### config.mk
export PLATFORM = asap7
export DESIGN_NAME = spi_rx_deser
export DESIGN_NICKNAME = d
export VERILOG_FILES = /design/src/rtl/spi_pkg.sv /design/src/rtl/spi_rx_fifo.sv /design/src/rtl/spi_rx_deser.sv
export SDC_FILE = /design/constraint.sdc
export NUM_CORES = 1
export LEC_CHECK = 0
export BUFFER_PORTS_ARGS = -buffer_cell BUFx2_ASAP7_75t_R
export CAP_MARGIN = 20
export CORE_UTILIZATION = 36
export CORNER = BC
export CTS_CLUSTER_SIZE = 28
export DETAILED_ROUTE_END_ITERATION = 6
export GPL_TIMING_DRIVEN = 0
export PLACE_DENSITY = 0.63
export RECOVER_POWER = 100
export REMOVE_ABC_BUFFERS = 1
export SLEW_MARGIN = 5
export SYNTH_ARGS = -nofsm -noshare
export SYNTH_HDL_FRONTEND = slang
export SYNTH_SLANG_ARGS = --single-unit
### constraint.sdc
# times in ps, capacitances in fF
create_clock -name clk -period 250 [get_ports clk]
set_clock_uncertainty 15 [all_clocks]
set_input_delay 62.5 -clock clk [delete_from_list [all_inputs] [get_ports clk]]
set_output_delay 62.5 -clock clk [all_outputs]
set_load 1 [all_outputs]
### src/rtl/spi_pkg.sv
// Shared constants and FSM state type for the SPI receive deserializer.
package spi_pkg;
  localparam int DATA_W_DEF = 16;
  localparam int BC_W       = 5;

  typedef enum logic [1:0] {
    IDLE     = 2'd0,
    SHIFT    = 2'd1,
    WAIT_END = 2'd2
  } state_t;
endpackage

### src/rtl/spi_rx_fifo.sv
// Show-ahead FIFO for received words; rdata always presents the oldest entry.
module spi_rx_fifo #(
  parameter int DW    = 16,
  parameter int DEPTH = 4
) (
  input  logic          clk,
  input  logic          reset,
  input  logic          push,
  input  logic [DW-1:0] wdata,
  input  logic          pop,
  output logic [DW-1:0] rdata,
  output logic          full,
  output logic          empty
);
  localparam int AW = $clog2(DEPTH);

  logic [DEPTH-1:0][DW-1:0] mem;
  logic [AW:0]              wptr, rptr;
  logic                     do_push, do_pop;

  assign empty   = (wptr == rptr);
  assign full    = (wptr[AW] != rptr[AW]) && (wptr[AW-1:0] == rptr[AW-1:0]);
  assign do_pop  = pop && !empty;
  // When full, a simultaneous pop frees the slot being overwritten.
  assign do_push = push && (!full || do_pop);
  assign rdata   = mem[rptr[AW-1:0]];

  always_ff @(posedge clk or posedge reset) begin
    if (reset) begin
      mem  <= '0;
      wptr <= '0;
      rptr <= '0;
    end else begin
      if (do_push) begin
        mem[wptr[AW-1:0]] <= wdata;
        wptr              <= wptr + 1'b1;
      end
      if (do_pop) rptr <= rptr + 1'b1;
    end
  end
endmodule

### src/rtl/spi_rx_deser.sv
// SPI slave receive deserializer (CPOL=0, MSB first) with a ready/valid output store.
// Define SPI_RX_FIFO_EN for a FIFO_DEPTH-entry FIFO store; otherwise a single holding register.
module spi_rx_deser
  import spi_pkg::*;
#(
  parameter int DATA_W      = DATA_W_DEF,
  parameter int SYNC_STAGES = 2,
  parameter int FIFO_DEPTH  = 4
) (
  input  logic              clk,
  input  logic              reset,
  input  logic              spi_cs_l,
  input  logic              spi_sclk,
  input  logic              spi_data,
  output logic [DATA_W-1:0] rx_data,
  output logic              rx_valid,
  input  logic              rx_ready,
  output logic              frame_err,
  output logic              overflow,
  output logic [BC_W-1:0]   bit_count
);
  if (SYNC_STAGES < 2) begin : g_bad_sync
    $error("SYNC_STAGES must be at least 2");
  end
  if (FIFO_DEPTH < 2 || (FIFO_DEPTH & (FIFO_DEPTH - 1)) != 0) begin : g_bad_depth
    $error("FIFO_DEPTH must be a power of two >= 2");
  end

  logic [SYNC_STAGES-1:0] cs_sync, sclk_sync, data_sync;
  logic                   cs_s, sclk_s, data_s, sclk_d, rise;

  always_ff @(posedge clk or posedge reset) begin
    if (reset) begin
      cs_sync   <= '1;
      sclk_sync <= '0;
      data_sync <= '0;
      sclk_d    <= 1'b0;
    end else begin
      cs_sync   <= {cs_sync[SYNC_STAGES-2:0], spi_cs_l};
      sclk_sync <= {sclk_sync[SYNC_STAGES-2:0], spi_sclk};
      data_sync <= {data_sync[SYNC_STAGES-2:0], spi_data};
      sclk_d    <= sclk_s;
    end
  end

  assign cs_s   = cs_sync[SYNC_STAGES-1];
  assign sclk_s = sclk_sync[SYNC_STAGES-1];
  assign data_s = data_sync[SYNC_STAGES-1];
  assign rise   = sclk_s && !sclk_d;

  // The final bit goes straight into the committed word, so only DATA_W-1 bits are stored.
  state_t            state, state_nxt;
  logic [DATA_W-2:0] sh, sh_nxt;
  logic [BC_W-1:0]   cnt_nxt;
  logic              commit, ferr_nxt, ovf_nxt;
  logic [DATA_W-1:0] commit_word;

  assign commit_word = {sh, data_s};

  always_comb begin
    state_nxt = state;
    sh_nxt    = sh;
    cnt_nxt   = bit_count;
    commit    = 1'b0;
    ferr_nxt  = 1'b0;
    case (state)
      IDLE: begin
        cnt_nxt = '0;
        if (!cs_s) state_nxt = SHIFT;
      end
      SHIFT: begin
        // Final rise wins over a simultaneous cs_l rise: the word is complete.
        if (rise && bit_count == BC_W'(DATA_W - 1)) begin
          cnt_nxt   = bit_count + 1'b1;
          commit    = 1'b1;
          state_nxt = WAIT_END;
        end else if (cs_s) begin
          ferr_nxt  = (bit_count != '0);
          cnt_nxt   = '0;
          sh_nxt    = '0;
          state_nxt = IDLE;
        end else if (rise) begin
          sh_nxt  = {sh[DATA_W-3:0], data_s};
          cnt_nxt = bit_count + 1'b1;
        end
      end
      WAIT_END: begin
        if (cs_s) begin
          cnt_nxt   = '0;
          state_nxt = IDLE;
        end
      end
      default: state_nxt = IDLE;
    endcase
  end

  always_ff @(posedge clk or posedge reset) begin
    if (reset) begin
      state     <= IDLE;
      sh        <= '0;
      bit_count <= '0;
      frame_err <= 1'b0;
      overflow  <= 1'b0;
    end else begin
      state     <= state_nxt;
      sh        <= sh_nxt;
      bit_count <= cnt_nxt;
      frame_err <= ferr_nxt;
      overflow  <= ovf_nxt;
    end
  end

  logic st_full, pop, push;

  assign pop     = rx_valid && rx_ready;
  assign push    = commit && (!st_full || pop);
  assign ovf_nxt = commit && st_full && !pop;

`ifdef SPI_RX_FIFO_EN
  logic st_empty;

  spi_rx_fifo #(.DW(DATA_W), .DEPTH(FIFO_DEPTH)) u_fifo (
    .clk   (clk),
    .reset (reset),
    .push  (push),
    .wdata (commit_word),
    .pop   (pop),
    .rdata (rx_data),
    .full  (st_full),
    .empty (st_empty)
  );
  assign rx_valid = !st_empty;
`else
  logic              hold_vld;
  logic [DATA_W-1:0] hold_data;

  always_ff @(posedge clk or posedge reset) begin
    if (reset) begin
      hold_vld  <= 1'b0;
      hold_data <= '0;
    end else if (push) begin
      hold_vld  <= 1'b1;
      hold_data <= commit_word;
    end else if (pop) begin
      hold_vld  <= 1'b0;
    end
  end

  assign st_full  = hold_vld;
  assign rx_valid = hold_vld;
  assign rx_data  = hold_data;
`endif
endmodule

; ---- Yosys cells after proc, flatten, opt, wreduce, memory -nomap -nowiden
; Index checks and enable logic that the tools add are counted.
[op_classes]
n_eq_ne = 6
mux = 18
n_reduce_logical = 17
bitwise = 1
n_addsub = 1
[op_table]
columns = op, n
row1 = $mux W15, 2
row2 = $mux W5, 4
row3 = $pmux W5 S3, 1
row4 = $mux W1, 7
row5 = $logic_and A1 B1 Y1, 6
row6 = $mux W2, 3
row7 = $pmux W2 S3, 1
row8 = $reduce_and A3 Y1, 2
row9 = $add A5 B1 Y5 const B, 1
row10 = $eq A5 B4 Y1 const B, 1
row11 = $reduce_bool A5 Y1, 1
row12 = $ne A2 B2 Y1 const B, 2
row13 = $ne A4 B4 Y1 const B, 1
row14 = $reduce_bool A2 Y1, 2
row15 = $logic_not A1 Y1, 3
row16 = $reduce_bool A3 Y1, 1
row17 = $eq A2 B1 Y1 const B, 1
row18 = $eq A2 B2 Y1 const B, 1
row19 = $logic_not A2 Y1, 1
row20 = $logic_or A1 B1 Y1, 1
row21 = $not A1 Y1, 1
[word_totals]
register_bits = 48
inputBits = 6
output_inout_bits = 24
wordCells = 54

; ---- Depth between registers and ports, before layout
; Gate-level depths: netlist of the first run.
[logic_depth]
depth_word = 7
depth_mapped = 7
mapped_depth_nobuf = 4

; ---- Worst setup path before layout of the first run
; No wires, ideal clock.
[synth_timing]
kind = reg2reg
startpoint = register bit_count[0]
endpoint = register sh[0]
required_time_ps = 219.7
arrival_ps = 187.4
path_stages_with_launch = 7
period_less_slack_ps = 217.8
n_path_buf = 2
setup_slack_ps = 32.2
cell_sequence = DFFASRHQNx1 OR4x1 OR4x2 AND3x1 BUFx6f BUFx12f OAI21x1
[synth_between]
elab_chain_len = 4
[synth_lines]
columns = element, line
row1 = start: declaration, spi_rx_deser.sv:20  ; output logic [BC_W-1:0] bit_count
row2 = start signal: assignment, spi_rx_deser.sv:107  ; bit_count <= cnt_nxt;
row3 = $eq A5 B4 Y1, spi_rx_deser.sv:73  ; if (rise && bit_count == BC_W'(DATA_W - 1)) begin
row4 = $logic_and A1 B1 Y1, spi_rx_deser.sv:73
row5 = $not A1 Y1 (no source line), n/a
row6 = $reduce_and A3 Y1 (no source line), n/a
row7 = end signal: assignment, spi_rx_deser.sv:106  ; sh <= sh_nxt;
row8 = end: declaration, spi_rx_deser.sv:53  ; logic [DATA_W-2:0] sh, sh_nxt;
; No other way between the ends.
; A chain may end at the register's enable or synchronous reset.

; ---- Worst setup path in the final report of the first run
[layout_timing]
startpoint = register bit_count[1]
endpoint = register sh[11]
; Same word-level chain as after synthesis.

==> reports/metrics.csv, run 1 <==
stage;metric;value;unit
power;p_switching;144.0;µW
timing;min_period;242.9;ps
global_routing;grt_overflow;0;
logic_synthesis;synthTopCellsByArea;DFFASRHQNx1, OAI21x1, OR5x1;
global_routing;grt_pass1_vias;2027;
worst_setup_path;cp_max_fo;15;
logic_synthesis;synth.cell_area;32.67;µm²
power;pwr-share-seq;49.7;%
worst_setup_path;critPathRequiredTime;263;ps
cells_and_area;drive_gt1_share;25.27;%
placement;place_area;38.02;µm²
clock_network;insertion_delay;42;ps
cells_and_area;design_area;39.38;µm²
timing;slew-limit-headroom;67.73;%
clock_network;clockBufferDepth;2;
global_routing;grt_max_degree;22;
clock_network;clkSlewWorstSetupHoldPaths;32;ps
clock_network;cts_root_buf;BUFx2;
drt;routed_wl;570;µm
logic_synthesis;synth_top_area_share;55.69;%
cells_and_area;area_growth;20.53;%
drt;vias_per_cell;6.172;
placement;dp_hpwl;364.4;µm
logic_synthesis;synth_flop_cell;DFFASRHQNx1;
timing;finalSetupViolCount;0;
logic_synthesis;synthMostInstantiatedCell;DFFASRHQNx1;
logic_synthesis;yosys_warnings;1;
drt;drc;0;
power;peakVddDrop;0.002853;V
worst_setup_path;worst-setup-path-type;flip-flop to flip-flop;
drt;ant_nets;0;
logic_synthesis;synth_cells;200;
logic_synthesis;ys_seq_area_share;55.69;%
global_routing;grt_pass1_wl;962;µm
floorplan;num_rows;34;
floorplan;ios;30;
global_routing;track_usage;5.419;%
outcome;status;complete, no violations;
power;combPwrFrac;14.3;%
drt;drtIter0Drc;74;
power;power.density;11050;nW/µm²
drt;dr.pass1.iters;3;
logic_synthesis;avgSynthCellArea;0.1634;µm²
worst_setup_path;startpoint_type;flip-flop;
drt;vias;2154;
hold_path;min_path_type;input pin to flip-flop;
placement;port_buffers;29;
floorplan;design.core.area;86.75;µm²
cells_and_area;nNetsFinal;286;
flow_run;drv_cap;0;
cells_and_area;fin_util;45.40;%
placement;place_inst;333;
logic_synthesis;ys_ff_latch;48;
clock_network;cts_tree;done;
timing;worst_slew_pin_slew;103.3;ps
timing;fmax;4118;MHz
worst_setup_path;cp_data_arrival_time;255;ps
cells_and_area;layoutNonFillerInstCount;349;
power;internal-power;291.1;µW
power;leakage;19.06;nW
logic_synthesis;synth_cell_types;25;
timing;fin_crit_sh;97.14;%
power;swShare;33.10;%
clock_network;h-tree-depth;2;
power;power;435.2;µW
timing;rsz0062_at_grt;no;
timing;finalHoldViolCount;0;
floorplan;chipWidth;11.53;µm
floorplan;initial_utilization;37.66;%
logic_synthesis;synth_commonest_cells;DFFASRHQNx1, INVx1, OAI21x1, OR5x1, AOI21x1;
placement;gp_congestion;0.5234;
floorplan;dieArea;132.8;µm²
clock_network;cts.sinks;48;
logic_synthesis;synth_top_area_cell;DFFASRHQNx1;
power;pwr-share-clk;36.0;%
worst_setup_path;critPathCaptureType;flip-flop;
cells_and_area;num_antenna_cells;0;
drt;wl_per_cell;1.633;µm
clock_network;cts_buffers;5;
timing;report.final.slew_viol_count;0;
floorplan;die_h;11.53;µm
logic_synthesis;ys_async_sr_fraction;100.0;%
metal layers:
metal / vias to the layer above / wire [µm] / global-route usage, %
M7: - / 0 / 0
M6: 0 / 0 / 0
M5: 0 / 12 / 1.236
M4: 20 / 39 / 1.913
M3: 86 / 304 / 11.27
M2: 1241 / 214 / 11.99
M1: 807 / - / -
power groups by stage:
stage               registers [mW]  logic (mW)  clock network (mW)
detailed placement           0.225      0.0524                   0
CTS                          0.219      0.0533               0.158
finish                       0.216      0.0623               0.157
global placement             0.226      0.0492                   0
global route                 0.217      0.0655               0.165
floorplan                    0.225      0.0385                   0
placed cells by master, fill, tap and decap left out, types with 2 or more instances in the layout:
| cell | netlist | routed |
|---|---|---|
| DFFASRHQNx1 | 48 | 48 |
| TIEHIx1 | 1 | 48 |
| BUFx2 | 9 | 40 |
| INVx1 | 35 | 35 |
| OR5x1 | 18 | 18 |
| OAI21x1 | 18 | 18 |
| AOI21x1 | 17 | 17 |
| OA21x2 | 16 | 16 |
| OR4x1 | 5 | 6 |
| AO21x1 | 4 | 4 |
| OR3x1 | 4 | 4 |
| NAND2x1 | 4 | 3 |
| NOR2x1 | 3 | 3 |
| OA211x2 | 2 | 2 |
| AO211x2 | 2 | 2 |
| AND3x1 | 3 | 2 |
| NAND3x1 | 2 | 2 |
| BUFx3 | 2 | 2 |
stage by stage:
| stage | TNS, ps | setup slack, ps | hold slack (ps) |
|---|---|---|---|
| 2_1_floorplan | -26.46 | -1.764 | 15.83 |
| 3_3_place_gp | -329.2 | -22.82 | 15.89 |
| 3_5_place_dp | -351.7 | -23.56 | 16.13 |
| 4_1_cts | 0 | 7.609 | 0.4203 |
| 5_1_grt | 0 | 2.884 | 7.985 |
| 6_report | 0 | 7.146 | 9.857 |
path summary, 6_finish.rpt:
kind                               from      endpoint  slack [ps]  cells after the start
max                        bit_count[1]        sh[11]           7                      4
min                            rx_ready      rx_valid          10                      2
max reg2reg                bit_count[1]        sh[11]           7                      4
min reg2reg                data_sync[0]  data_sync[1]          16                      1
max in group asynchronous         reset        sh[11]          81                      4
min in group asynchronous         reset    rx_data[3]          22                      2
final cells by class:
class / instances / area [µm²]
tie cells: 48 / 2.100
flip-flops and latches: 48 / 18.20
fillers: 481 / 47.37
well taps: 68 / 1.983
clock buffers: 6 / 0.5978
inverters: 35 / 1.531
clock inverters: 2 / 0.1604
multi-input cells: 104 / 11.94
repair buffers: 38 / 2.872
critical path, cell delays in order (launching register included):
cell and delay, ps:
DFFASRHQNx1 59, OR4x1 43, OR4x2 53, AND3x4 37
OAI21x1 13
what timing repair did:
action | 4_1_cts | 5_1_grt
setup endpoints to repair | 31 | 7
hold buffers | 0 | 3
setup buffers | 2 | 2
endpoints found under the hold margin | 0 | 3
cloned | 1 | 0
pin swaps | 2 | 0
gates resized for setup | 2 | 1
registers in the layout, indices dropped and copies added (netlist names):
signal and flops:
overflow 1, sclk_d 1, sh 15, state 2
data_sync 2, rx_valid 1, sclk_sync 2, bit_count 5
rx_data 16, cs_sync 2, frame_err 1
cells by family (layout without fill, tap and decap cells):
family | Yosys count | after routing | synth area share (%)
AO/OA/AOI/OAI | 60 | 60 | 21.15
flip-flops | 48 | 48 | 55.69
buffers and inverters | 48 | 81 | 8.478
AND/OR/NAND/NOR | 43 | 44 | 14.55
other | 1 | 48 | 0.1339
Note: power is estimated with default switching activity, not from simulation.
==> run 2: changes to the inputs <==
Settings changed: CTS_BUF_LIST set to BUFx4_ASAP7_75t_R.
==> run 2 against run 1 <==
  * Register-to-register slack got worse by 6 ps
  * Sequential share of layout area up 0.31 points
  * Core utilization is 0.30 points lower
  * Hold slack worse by 0.14 ps
  * Via count down 2.0%
  * Combinational power is 16% lower
  * Global-route usage hardly changed
  * Design area decreased by 0.67%
  * Sequential power about the same
  * Critical path type unchanged
  * Largest power group unchanged
  * Highest routed layer unchanged
==> reports/metrics.csv, run 2 (synthesis results as in run 1) <==
stage;metric;value;unit
drt;wl_per_cell;1.634;µm
power;peakVddDrop;0.002909;V
outcome;status;complete, no violations;
placement;dp_hpwl;364.4;µm
clock_network;cts_buffers;5;
placement;port_buffers;29;
floorplan;ios;30;
floorplan;design.core.area;86.75;µm²
floorplan;chipWidth;11.53;µm
worst_setup_path;worst-setup-path-type;flip-flop to flip-flop;
worst_setup_path;reg2reg_depth;5;
power;power.density;10790;nW/µm²
timing;whs;9.713;ps
placement;gp_congestion;0.5234;
drt;routed_wl;567;µm
global_routing;gr-usage-m4;1.913;%
global_routing;busiest_layer;M2;
timing;finalSetupTns;0;ps
global_routing;grt_pass1_wl;964;µm
drt;m3WireLength;298;µm
timing;finalHoldViolCount;0;
worst_setup_path;cp_max_fo;20;
flow_run;drv_cap;0;
floorplan;initial_utilization;37.66;%
floorplan;die_h;11.53;µm
power;pwr-share-seq;51.8;%
cells_and_area;num_antenna_cells;0;
clock_network;h-tree-depth;2;
drt;ant_nets;0;
drt;dr.pass1.iters;4;
worst_setup_path;critPathCaptureType;flip-flop;
cells_and_area;final_cell_mix;DFFASRHQNx1, TIEHIx1, INVx1, BUFx2;
worst_setup_path;cp_data_arrival_time;264;ps
power;pwr-share-clk;35.8;%
cells_and_area;largest_register_ffs;16;
hold_path;min_path_type;input pin to flip-flop;
drt;vias_per_cell;6.084;
worst_setup_path;startpoint_type;flip-flop;
worst_setup_path;r2r_slack;1;ps
placement;post-place-ws;-23.56;ps
global_routing;grt_overflow;0;
global_routing;m3_usage;11.20;%
drt;vias;2111;
cells_and_area;area_growth;19.72;%
power;p_switching;142.3;µW
worst_setup_path;critPathRequiredTime;265;ps
power;combPwrFrac;12.3;%
drt;drtIter0Drc;91;
placement;place_area;38.02;µm²
clock_network;cts_tree;done;
cells_and_area;design_area;39.12;µm²
clock_network;cts_root_buf;BUFx4;
timing;rsz0062_at_grt;no;
global_routing;grt_use_m2;12.08;%
timing;worst_slew_pin_slew;122.7;ps
hold_path;worstHoldStart;rx_ready;
hold_path;min_path_cells;2;
power;power;422.3;µW
drt;wl_m2;209;µm
timing;setup_slack;1.209;ps
clock_network;cts.sinks;48;
timing;slew-limit-headroom;61.67;%
timing;fin_crit_sh;99.52;%
timing;finalSetupViolCount;0;
hold_path;whs_endpoint;rx_valid;
global_routing;grt_pass1_vias;2025;
global_routing;grt_max_degree;22;
floorplan;num_rows;34;
timing;min_period;248.8;ps
placement;place_inst;333;
worst_setup_path;r2r-end;rx_data[3];
power;swShare;33.70;%
cells_and_area;fin_util;45.09;%
cells_and_area;nNetsFinal;284;
global_routing;track_usage;5.466;%
drt;drc;0;
cells_and_area;drive_gt1_share;24.37;%
clock_network;insertion_delay;44;ps
worst_setup_path;r2r_start;state[0];
drt;routed-wl-m4;44;µm
power;leakage;18.77;nW
clock_network;clkSlewWorstSetupHoldPaths;20;ps
timing;fmax;4019;MHz
clock_network;clockBufferDepth;2;
floorplan;dieArea;132.8;µm²
cells_and_area;layoutNonFillerInstCount;347;
power;internal-power;280.0;µW
timing;report.final.slew_viol_count;0;
run 2: cell types whose count changed in the layout (fill, tap and decap cells not counted), sizes merged:
cell,before,now
BUF,44,41
INV,37,38
run 2: area by class of cell:
class	instances	area, µm²
Clock buffer	5	0.5103
Clock inverter	3	0.2187
Fill cell	480	47.63
Inverter	35	1.531
Multi-Input combinational cell	104	11.88
Sequential cell	48	18.20
Tap cell	68	1.983
Tie cell	48	2.100
Timing Repair Buffer	36	2.697
run 2: power by group through the flow:
| stage | sequential, mW | clock, mW | combinational (mW) |
|---|---|---|---|
| floorplan | 0.225 | 0 | 0.0385 |
| global placement | 0.226 | 0 | 0.0492 |
| detailed placement | 0.225 | 0 | 0.0524 |
| CTS | 0.219 | 0.154 | 0.0536 |
| global route | 0.219 | 0.160 | 0.0552 |
| finish | 0.219 | 0.151 | 0.0521 |
run 2: worst max path at each step:
stage / start / endpoint / slack [ps] / cells past startpoint
after global routing: state[0] / rx_data[1] / 0.7 / 5
after floorplan: bit_count[0] / sh[0] / -2 / 4
after detailed placement: bit_count[0] / sh[2] / -24 / 4
after global placement: bit_count[0] / sh[2] / -23 / 4
final: state[0] / rx_data[3] / 1 / 5
after CTS: state[0] / rx_data[3] / 10 / 5
run 2: critical path, stage by stage, from the launching register on:
cell and delay (ps):
DFFASRHQNx1 65, INVx1 19, NAND2x1 56, NOR3x2 31, BUFx6f 24, AOI21x1 12
run 2: timing repair:
| action | 4_1_cts | 5_1_grt |
|---|---|---|
| hold endpoints to repair | 1 | 2 |
| resized for setup | 2 | 0 |
| hold buffers | 1 | 2 |
| setup endpoints to repair | 28 | 0 |
| setup buffers | 2 | 0 |
run 2: metal layers:
metal	up-vias	part of all wire, %
M6	0	0
M5	0	2.5
M3	102	53
M4	21	7.8
M2	1184	37
M7	-	0
M1	804	-
==> run 3: changes to the inputs <==
Settings changed: CORE_UTILIZATION 36 to 45, PLACE_DENSITY 0.63 to 0.73.
==> run 3 against run 2 <==
  * Hold slack got worse by 8.2 ps
  * First-iteration DRC count shrank 38%
  * Fmax increased by 2.5%
  * Final cell count down 2.0%
  * Register-to-register slack gained 6 ps
  * Worst setup slack better by 6.0 ps
  * Clock power is 6% lower
  * Die area fell by 17%
  * Non-clock buffer count down 1
==> reports/metrics.csv, run 3 (synthesis results as in run 1) <==
stage;metric;value;unit
timing;slew-limit-headroom;63.80;%
drt;ant_nets;0;
timing;fin_crit_sh;97.13;%
floorplan;ios;30;
power;power;412.8;µW
cells_and_area;nNetsFinal;283;
outcome;status;complete, no violations;
cells_and_area;area_growth;19.05;%
floorplan;dieArea;110.7;µm²
clock_network;cts_root_buf;BUFx4;
hold_path;min_path_type;input pin to flip-flop;
worst_setup_path;crit_chain;INVx1 -> NAND2x1 -> NOR3x2 -> BUFx6f -> AOI21x1;
timing;finalSetupViolCount;0;
clock_network;clockBufferDepth;2;
flow_run;drv_cap;0;
timing;worst_slew_pin_slew;115.8;ps
cells_and_area;largest_register_ffs;16;
worst_setup_path;cp_max_fo;20;
drt;wl_m2;195;µm
clock_network;cts.sinks;48;
global_routing;grt_max_degree;24;
global_routing;track_usage;6.166;%
drt;dr.pass1.iters;2;
power;leakage;18.81;nW
clock_network;clkSlewWorstSetupHoldPaths;20;ps
timing;finalHoldViolCount;0;
drt;m3WireLength;300;µm
worst_setup_path;r2r_start;state[0];
timing;min_period;242.8;ps
placement;port_buffers;29;
worst_setup_path;r2r_slack;7;ps
timing;report.final.slew_viol_count;0;
hold_path;whs_endpoint;sclk_sync[0];
worst_setup_path;r2r-end;rx_data[8];
placement;dp_hpwl;360.4;µm
power;peakVddDrop;0.003101;V
clock_network;insertion_delay;43;ps
cells_and_area;drive_gt1_share;24.10;%
worst_setup_path;slowest_stage;DFFASRHQNx1;
cells_and_area;layoutNonFillerInstCount;340;
timing;rsz0062_at_grt;no;
floorplan;design.core.area;70.96;µm²
timing;fmax;4118;MHz
power;power.density;10610;nW/µm²
hold_path;min_path_cells;1;
drt;drtIter0Drc;56;
drt;vias;2141;
cells_and_area;n_fill_cell;402;
worst_setup_path;critPathRequiredTime;265;ps
timing;whs;1.480;ps
floorplan;chipWidth;10.52;µm
cells_and_area;num_antenna_cells;0;
cells_and_area;final_cell_mix;DFFASRHQNx1, TIEHIx1, INVx1;
placement;gp_congestion;0.5220;
worst_setup_path;worst-setup-path-type;flip-flop to flip-flop;
drt;drc;0;
worst_setup_path;cp_data_arrival_time;258;ps
placement;place_inst;327;
floorplan;initial_utilization;46.05;%
worst_setup_path;startpoint_type;flip-flop;
global_routing;grt_overflow;0;
global_routing;grt_pass1_vias;2036;
drt;wl_per_cell;1.644;µm
drt;routed_wl;559;µm
worst_setup_path;critPathCaptureType;flip-flop;
hold_path;worstHoldStart;spi_sclk;
clock_network;cts_tree;done;
drt;routed-wl-m4;49;µm
clock_network;h-tree-depth;2;
drt;vias_per_cell;6.297;
worst_setup_path;reg2reg_depth;5;
clock_network;cts_buffers;5;
worst_setup_path;slowest_delay;64;ps
global_routing;grt_pass1_wl;897;µm
floorplan;die_h;10.52;µm
floorplan;num_rows;31;
## run 3: worst max path at each step
stage,from,to,cells past startpoint
global placement,bit_count[0],sh[2],4
detailed placement,bit_count[0],sh[2],4
global route,state[0],rx_data[14],5
finish,state[0],rx_data[8],5
floorplan,bit_count[0],sh[0],4
CTS,bit_count[0],sh[2],4
## run 3: timing repair
action	4_1_cts	5_1_grt
setup buffers	2	0
gates resized for setup	2	0
pin swaps	1	1
endpoints found under the setup margin	30	15
hold buffers	0	2
gates cloned	0	1
endpoints found under the hold margin	0	2
## run 3: power by group
part	switching, mW	leakage, nW	internal (mW)	total [mW]
registers	0.00954	5.44	0.209	0.219
logic	0.0353	12.9	0.0162	0.0516
clock network	0.0902	0.478	0.0522	0.142
## run 3: routing by layer
layer	GRT usage, %	up-vias	part of all wire [%]
M7	0	-	0
M6	0	0	0
M5	1.874	0	2.5
M4	2.057	19	8.8
M3	13.18	117	54
M2	12.88	1204	35
M1	-	801	-
## run 3: stage by stage
step / utilization [%] / worst slack [ps] / TNS, ps / area [µm²]
floorplan: - / -1.764 / -26.46 / 33.49
global placement: 52.72 / -21.37 / -304.4 / 37.41
detailed placement: 53.38 / -21.79 / -315.9 / 37.88
CTS: 54.92 / 0.03578 / 0 / 38.97
global route: 54.82 / 3.176 / 0 / 38.90
finish: 54.82 / 7.176 / 0 / 38.90
## run 3: worst max-delay path, delay by kind of cell (launching register included)
| kind | cells | cell delay, ps |
|---|---|---|
| AND/OR/NAND/NOR | 2 | 90 |
| flip-flops | 1 | 64 |
| buffers and inverters | 2 | 42 |
| AO/OA/AOI/OAI | 1 | 10 |
## run 3: cell type report
class                           instances  area [µm²]  share of cell area, %
Timing Repair Buffer                   35       2.697                  6.934
Clock inverter                          3      0.1750                 0.4498
Multi-Input combinational cell        104       11.88                  30.55
Tie cell                               48       2.100                  5.397
Inverter                               35       1.531                  3.936
Tap cell                               62       1.808                  4.648
Sequential cell                        48       18.20                  46.78
Clock buffer                            5      0.5103                  1.312
